`src/rtl/aes_key_expansion.sv`:
```
// AES-128 key schedule: streams round keys 0..10 forward, or expands into a
// local buffer and streams them 10..0 for the inverse cipher.

module aes_sbox (
  input  logic [7:0] a,
  output logic [7:0] s
);
  // Byte 0 of the table sits in the top bits, so entry a lives at offset 8*(255-a).
  localparam logic [2047:0] SBOX = {
    128'h637c777bf26b6fc53001672bfed7ab76, 128'hca82c97dfa5947f0add4a2af9ca472c0,
    128'hb7fd9326363ff7cc34a5e5f171d83115, 128'h04c723c31896059a071280e2eb27b275,
    128'h09832c1a1b6e5aa0523bd6b329e32f84, 128'h53d100ed20fcb15b6acbbe394a4c58cf,
    128'hd0efaafb434d338545f9027f503c9fa8, 128'h51a3408f929d38f5bcb6da2110fff3d2,
    128'hcd0c13ec5f974417c4a77e3d645d1973, 128'h60814fdc222a908846eeb814de5e0bdb,
    128'he0323a0a4906245cc2d3ac629195e479, 128'he7c8376d8dd54ea96c56f4ea657aae08,
    128'hba78252e1ca6b4c6e8dd741f4bbd8b8a, 128'h703eb5664803f60e613557b986c11d9e,
    128'he1f8981169d98e949b1e87e9ce5528df, 128'h8ca1890dbfe6426841992d0fb054bb16
  };
  assign s = SBOX[{~a, 3'b000} +: 8];
endmodule

module aes_key_expansion #(
  parameter int DATA_LEN   = 128,
  parameter int NUM_ROUNDS = 10
) (
  input  logic                clk,
  input  logic                reset,
  input  logic                start,
  input  logic                decrypt,
  input  logic [DATA_LEN-1:0] cipher_key,
  output logic                busy,
  output logic                key_valid_out,
  output logic [3:0]          round_idx,
  output logic [DATA_LEN-1:0] round_key,
  output logic                done
);
  typedef enum logic [2:0] {S_IDLE, S_FWD_EMIT, S_EXPAND, S_REV_EMIT, S_DONE} state_t;

  state_t              state;
  logic [DATA_LEN-1:0] cur_key;
  logic [DATA_LEN-1:0] key_buf [NUM_ROUNDS+1];
  logic [7:0]          rcon;
  logic [3:0]          cnt;

  logic [3:0][7:0]     rot_b, sub_b;
  logic [31:0]         t, n0, n1, n2, n3;
  logic [DATA_LEN-1:0] next_key;
  logic [7:0]          rcon_nxt;

  assign rot_b = {cur_key[23:0], cur_key[31:24]};

  for (genvar g = 0; g < 4; g++) begin : g_sbox
    aes_sbox u_sbox (.a(rot_b[g]), .s(sub_b[g]));
  end

  assign t        = sub_b ^ {rcon, 24'h0};
  assign n0       = cur_key[127:96] ^ t;
  assign n1       = cur_key[95:64]  ^ n0;
  assign n2       = cur_key[63:32]  ^ n1;
  assign n3       = cur_key[31:0]   ^ n2;
  assign next_key = {n0, n1, n2, n3};
  assign rcon_nxt = {rcon[6:0], 1'b0} ^ (rcon[7] ? 8'h1b : 8'h00);

  always_ff @(posedge clk) begin
    if (!reset) begin
      state         <= S_IDLE;
      busy          <= 1'b0;
      key_valid_out <= 1'b0;
      done          <= 1'b0;
      round_idx     <= '0;
      round_key     <= '0;
      cur_key       <= '0;
      rcon          <= 8'h01;
      cnt           <= '0;
    end else begin
      key_valid_out <= 1'b0;
      done          <= 1'b0;
      round_idx     <= '0;
      round_key     <= '0;
      case (state)
        S_IDLE: begin
          busy <= 1'b0;
          // busy is still high in the cycle after done, which keeps that start out
          if (start && !busy) begin
            busy       <= 1'b1;
            cur_key    <= cipher_key;
            key_buf[0] <= cipher_key;
            cnt        <= '0;
            rcon       <= 8'h01;
            state      <= decrypt ? S_EXPAND : S_FWD_EMIT;
          end
        end
        S_FWD_EMIT: begin
          key_valid_out <= 1'b1;
          round_idx     <= cnt;
          round_key     <= cur_key;
          cur_key       <= next_key;
          rcon          <= rcon_nxt;
          cnt           <= cnt + 4'd1;
          if (cnt == 4'(NUM_ROUNDS)) state <= S_DONE;
        end
        S_EXPAND: begin
          key_buf[cnt + 4'd1] <= next_key;
          cur_key             <= next_key;
          rcon                <= rcon_nxt;
          if (cnt == 4'(NUM_ROUNDS - 1)) begin
            cnt   <= 4'(NUM_ROUNDS);
            state <= S_REV_EMIT;
          end else begin
            cnt <= cnt + 4'd1;
          end
        end
        S_REV_EMIT: begin
          key_valid_out <= 1'b1;
          round_idx     <= cnt;
          round_key     <= key_buf[cnt];
          cnt           <= cnt - 4'd1;
          if (cnt == 4'd0) state <= S_DONE;
        end
        S_DONE: begin
          done  <= 1'b1;
          state <= S_IDLE;
        end
        default: state <= S_IDLE;
      endcase
    end
  end
endmodule

```
`config.mk`:
```
export PLATFORM = ihp-sg13g2
export DESIGN_NAME = aes_key_expansion
export DESIGN_NICKNAME = d
export VERILOG_FILES = /design/src/rtl/aes_key_expansion.sv
export SDC_FILE = /design/constraint.sdc
export NUM_CORES = 2
export LEC_CHECK = 0
export ABC_AREA = 1
export BUFFER_PORTS_ARGS = -buffer_cell sg13g2_buf_2
export CAP_MARGIN = 20
export CORE_MARGIN = 20
export CORE_UTILIZATION = 40
export DETAILED_ROUTE_END_ITERATION = 10
export GPL_ROUTABILITY_DRIVEN = 0
export PLACE_DENSITY = 0.6
export SYNTH_ARGS = -nofsm -noshare
export SYNTH_HDL_FRONTEND = slang
export SYNTH_SLANG_ARGS = --single-unit
```
`constraint.sdc`:
```
create_clock -name clk -period 2.42 [get_ports clk]
set_input_delay 0.605 -clock clk [delete_from_list [all_inputs] [get_ports clk]]
set_output_delay 0.605 -clock clk [all_outputs]
set_load 0.02 [all_outputs]
```
== Word-level counts from Yosys, hierarchy flattened ==
Memories as Yosys holds them, arrays and structs flattened. A register that Yosys moved wholly into a read port is not among the register bits.
Index checks and enable logic that the tools add are counted.

* Reduce and logical (&&, ||, !) cells: 13
* Shift-type cells: 4
* Add/sub/neg operators: 2
* Equal/unequal tests: 10
* Multiplexer cells: 29
* Bitwise operators: 10

{| class="wikitable"
|+ Operators by type and width
! cell !! number
|-
| indexed part select 2048 x 12 -> 8 bit, first input constant || 4
|-
| one-hot mux 128 bit (2 select lines) || 2
|-
| 2-to-1 mux 128 bit || 2
|-
| bitwise XOR 32 bit || 5
|-
| OR reduction 128 bit || 1
|-
| NOT 8 bit || 4
|-
| 2-to-1 mux 4 bit || 5
|-
| one-hot mux 4 bit (4 select lines) || 1
|-
| one-hot mux 8 bit (2 select lines) || 1
|-
| 2-to-1 mux 3 bit || 4
|-
| one-hot mux 3 bit (4 select lines) || 1
|-
| 2-to-1 mux 1 bit || 10
|-
| == test 4 bit, second input constant || 2
|-
| 2-to-1 mux 8 bit || 1
|-
| != test 2 bit, second input constant || 4
|-
| bitwise XOR 8 x 5 -> 8 bit || 1
|-
| == test 3 x 2 -> 1 bit, second input constant || 2
|-
| AND reduction 2 bit || 3
|-
| 2-to-1 mux 5 bit || 1
|-
| adder 4 x 1 -> 4 bit, second input constant || 1
|-
| zero test 4 bit || 1
|-
| AND reduction 4 bit || 1
|-
| nonzero test 4 bit || 1
|-
| OR reduction 2 bit || 2
|-
| other kinds (8) || 8
|}

* Register bits: 278
* Word-level logic and storage cells: 78
* Bits in writable memories: 1408
* Output and inout port bits: 135
* Memories: 1
* Bits of input ports: 132

{| class="wikitable"
|+ Memory list
! name !! words !! width !! read ports !! clocked after memory_dff !! wr ports !! line !! source
|-
| key_buf || 11 || 128 || 1 || 1 || 1 || 41 || <nowiki>logic [DATA_LEN-1:0] key_buf [NUM_ROUNDS+1];</nowiki>
|}

== Depth between registers and ports, before layout ==
* Depth in word-level cells: 8
* Mapped depth: 28
* Depth with buffers taken out: 24

== Cells and area by module ==
A second synthesis with hierarchy kept.

* Cells, all modules: 11759
* Area, all modules: 171253.1 um^2

{| class="wikitable"
|+ Modules (own cells, without submodules)
! module !! times used !! cells an instance !! sequential area each (um^2) !! area each (um^2)
|-
| aes_key_expansion || 1 || 9493 || 82791.1 || 150854.4
|-
| aes_sbox at g_sbox[1].u_sbox ... || 3 || 562 || 0.0 || 5132.7
|-
| aes_sbox at g_sbox[0].u_sbox || 1 || 580 || 0.0 || 5000.4
|}

== Worst setup path before layout ==
No wires, ideal clock.

* Kind: reg2reg
* From: register cur_key[8]
* To: memory key_buf[2][20]
* Arrival time: 1807 ps
* Setup slack: 496 ps
* Library setup time: 117 ps
* Required time: 2303 ps
* Stages on the path, launching flop included: 29
* Path through: dfrbpq_1 -> buf_8 -> inv_4 -> buf_16 -> nand2_2 -> buf_8 -> nand2_1 -> buf_8 -> nand2_1 -> nand2_1 -> nand3_1 -> nand2_1 -> nor2_1 -> nand2_1 -> nand2_1 -> nand2_1 -> nand2_1 -> nand2_2 -> nand3_1 -> buf_2 -> nand3_1 -> buf_8 -> nand2_2 -> nand2_2 -> nand3_1 -> buf_4 -> buf_16 -> nand3_1 -> nand2_1

* Longest elaborated chain between the ends: 8

{| class="wikitable"
|+ Ends and longest elaborated chain
! what !! line !! source
|-
| start, declared || 40 || <nowiki>logic [DATA_LEN-1:0] cur_key;</nowiki>
|-
| start signal, assigned || 86 || <nowiki>cur_key <= cipher_key;</nowiki>
|-
| start signal, assigned || 97 || <nowiki>cur_key <= next_key;</nowiki>
|-
| start signal, assigned || 104 || <nowiki>cur_key <= next_key;</nowiki>
|-
| NOT 8 bit || 19 || <nowiki>assign s = SBOX[{~a, 3'b000} +: 8];</nowiki>
|-
| indexed part select 2048 x 12 -> 8 bit || 19 ||
|-
| bitwise XOR 32 bit || 56 || <nowiki>assign t = sub_b ^ {rcon, 24'h0};</nowiki>
|-
| bitwise XOR 32 bit || 57 || <nowiki>assign n0 = cur_key[127:96] ^ t;</nowiki>
|-
| bitwise XOR 32 bit || 58 || <nowiki>assign n1 = cur_key[95:64] ^ n0;</nowiki>
|-
| bitwise XOR 32 bit || 59 || <nowiki>assign n2 = cur_key[63:32] ^ n1;</nowiki>
|-
| bitwise XOR 32 bit || 60 || <nowiki>assign n3 = cur_key[31:0] ^ n2;</nowiki>
|-
| 2-to-1 mux 128 bit (no line) || n/a ||
|-
| end, declared || 41 ||
|}

Every way passes these cells.

== Worst setup path in the final report ==
* From: register cur_key[1]
* To: memory key_buf[0][14]

Same word-level chain as after synthesis.

==> results_dict.tcl <==
set metrics [dict create \
    clk_latency_ns 0.50 \
    grt_overflow 0 \
    post-route-min-period_ns 2.484 \
    synth_flop_cell "dfrbpq_1" \
    r2r_end "key_buf[0][14]" \
    grt_util_all_layers_pct 13.65 \
    num_vias 99150 \
    ff2ff_setup_slack_ns -0.06 \
    clkSinkCount 1690 \
    whs_ns 0.2883 \
    synth_area_sq_um 176700 \
    die_height_microns 704.6 \
    fin_ws_ns -0.06367 \
    fmax_mhz 402.6 \
    cts_hold_buffers 0 \
    setup_tns_ns -0.7837 \
    yosysWarningCount 1 \
    synthDistinctLibCells 37 \
    yosysTopAreaCellShare_pct 46.86 \
    drive_gt1_share_pct 15.18 \
    fin_util_pct 50.39 \
    synth_area_leaders "dfrbpq_1, a21oi_1, nand2_1" \
    fanout_violations 1 \
    grt_pass1_vias 94440 \
    ys_ff_latch 1690 \
    hp-class "reg -> reg" \
    post-place-ws_ns -0.1862 \
    cp_data_arrival_time_ns 2.84 \
    p_leak_nw 14870 \
    ant_nets 0 \
    synthCells 12600 \
    hold_end "key_buf[8][14]" \
    worst_slew_pin_slew_ns 0.6276 \
    rows 175 \
    reg2reg_depth 25 \
    fin_crit_sh_pct 102.6 \
    cts-root-buf "buf_16" \
    yosys.cell_count.top_type "a21oi_1" \
    antenna_found_initial 24 \
    h-tree-depth 5 \
    maxCapViolations 0 \
    drtIter0Drc 8271 \
    slew_headroom_pct 74.97 \
    crit_slowest_cell "dfrbpq_2" \
    drc 0 \
    grt_max_degree 17 \
    powerDensity_nw_per_um2 552.4 \
    fillers 25900 \
    routed_via_density 6.071 \
    io_pins 267 \
    grt_pass1_wl_microns 766600 \
    crit_path_start_kind "flip-flop" \
    rsz0062_at_grt "true" \
    start_util_pct 40.20 \
    fin_worst_skew_ns 0.04135 \
    area_growth_pct 25.34 \
    hold_viol 0 \
    path_max_fanout 6 \
    end_kind "flip-flop" \
    syn_area_per_cell_sq_um 14.02 \
    io_buffers 266 \
    synth_top_cells_by_count "a21oi_1, nand2_1, dfrbpq_1" \
    cts_tree "built" \
    setup_viol 45 \
    status "finished with violations" \
    critical_path.most_common_cell "nand2_2" \
    clkTransAtPathRegs_ns 0.03 \
    tap_cells 0 \
    r2r_start "cur_key[1]" \
    yosysSeqAreaShare_pct 46.86 \
    die-area_sq_um 496500 \
    clock_path_buffers 4 \
    violations "max-fanout violations, negative setup slack" \
    min_path_cells 2 \
    core_sq_um 439400 \
    cts_made_buffers 261 \
    hp-start "key_buf[8][14]" \
    max_stage_delay_ns 0.22 \
    layout.nets 16440 \
    slew_viol_final 0 \
    peakVddDrop_v 0.03279 \
    wl_per_cell_microns 33.61 \
    yosysTopAreaCell "dfrbpq_1" \
    required_ns 2.77 \
    routed_wl_microns 548900 \
    firstDrtPassIters 6 \
    die_w_microns 704.6 \
    hpwl_microns 440200 \
    critPathKind "reg -> reg" \
    cp-startpoint "cur_key[1]" \
]
metrics by stage:
stage | cells | cell area (sq um) | power [mW]
floorplan | 14290 | 188900 | 75.53
global placement | 15710 | 202600 | 91.80
detailed placement | 15710 | 202700 | 91.98
CTS | 16030 | 215800 | 117.9
global route | 16330 | 221400 | 127.5
finish | 16330 | 221500 | 122.3
routing by layer:
| layer | up-vias | GRT usage [%] | wire [microns] |
|---|---|---|---|
| Metal5 | - | 0.8279 | 10010 |
| Metal4 | 508 | 1.152 | 40490 |
| Metal3 | 4750 | 23.71 | 258700 |
| Metal2 | 45320 | 29.33 | 239700 |
| Metal1 | 48560 | - | - |
cells in the final DEF, fill, tap and decap left out:
master	n
a22oi_1	13
nand3_1	1383
nor3_1	50
nor3_2	13
nand3b_1	10
nand4_1	5
nand2_2	491
xnor2_1	17
nand2_1	1702
a21o_1	12
buf_1	1761
or2_1	1
buf_16	298
a21oi_2	139
antennanp	11
a21oi_1	2232
nand2b_1	198
nor2_2	131
tiehi	1690
or3_1	1
nor4_2	2
and3_1	3
inv_1	720
buf_8	383
nor2_1	1302
nor2b_1	78
dfrbpq_1	1673
inv_2	44
nor2b_2	5
inv_4	28
buf_2	723
nand2b_2	14
and2_1	5
buf_4	181
inv_8	9
a221oi_1	78
dfrbpq_2	17
xor2_1	4
o21ai_1	904
flip-flops by register name, indices dropped and copies added (netlist names), named ones only:
register / count
state: 3
cur_key: 128
key_buf: 1408
busy: 1
done: 1
round_key: 128
key_valid_out: 1
round_idx: 4
rcon: 8
cnt: 4
what timing repair did:
| action | in CTS | in global routing |
|---|---|---|
| setup buffers | 47 | 303 |
| endpoints found under the setup margin | 461 | 990 |
| pin swaps | 42 | 306 |
| gates resized for setup | 78 | 617 |
kinds of logic (layout without fill, tap and decap cells):
| group | count (synthesis) | in the layout | share of synthesized area, % |
|---|---|---|---|
| buffers and inverters | 2115 | 4147 | 10.45 |
| AND/OR/NAND/NOR | 5394 | 5394 | 24.84 |
| flip-flops | 1690 | 1690 | 46.86 |
| XOR/XNOR | 21 | 21 | 0.1725 |
| other | 1 | 1701 | 0.004108 |
| AO/OA/AOI/OAI | 3378 | 3378 | 17.68 |
where the power goes:
| group | switching, mW | internal, mW |
|---|---|---|
| registers | 2.82 | 47.2 |
| clock network | 8.97 | 16.4 |
| logic | 29.5 | 17.4 |
| total | 41.3 | 81.0 |
critical path: cells and delay by family, from the launching register on:
| kind | cells | cell delay, ns |
|---|---|---|
| AOI/OAI and AO/OA | 2 | 0.23 |
| xor gates and xnor gates | 1 | 0.12 |
| and+or+nand+nor | 14 | 1.00 |
| buffers and inverters | 8 | 0.81 |
| DFF | 1 | 0.22 |
final cells by class:
cell class	count	area, sq um	area share (%)
multi-input combinational	8793	77080	34.81
inverter	799	4688	2.117
clock inverter	2	18.14	0.008193
timing repair buffer	3073	32130	14.51
tie	1690	12270	5.538
clock buffer	273	12380	5.592
sequential	1690	82820	37.40
antenna	11	59.88	0.02704
worst max path at each step:
| stage | slack [ns] | end | cells after the start |
|---|---|---|---|
| final | -0.06 | key_buf[0][14] | 25 |
| after global routing | -0.17 | key_buf[5][46] | 23 |
| after CTS | 0.00003 | key_buf[1][39] | 21 |
| after detailed placement | -0.19 | key_buf[5][39] | 21 |
| after global placement | -0.24 | key_buf[2][39] | 21 |
| after floorplan | 0.50 | key_buf[2][20] | 28 |
Note: power is estimated with default switching activity, not from simulation.
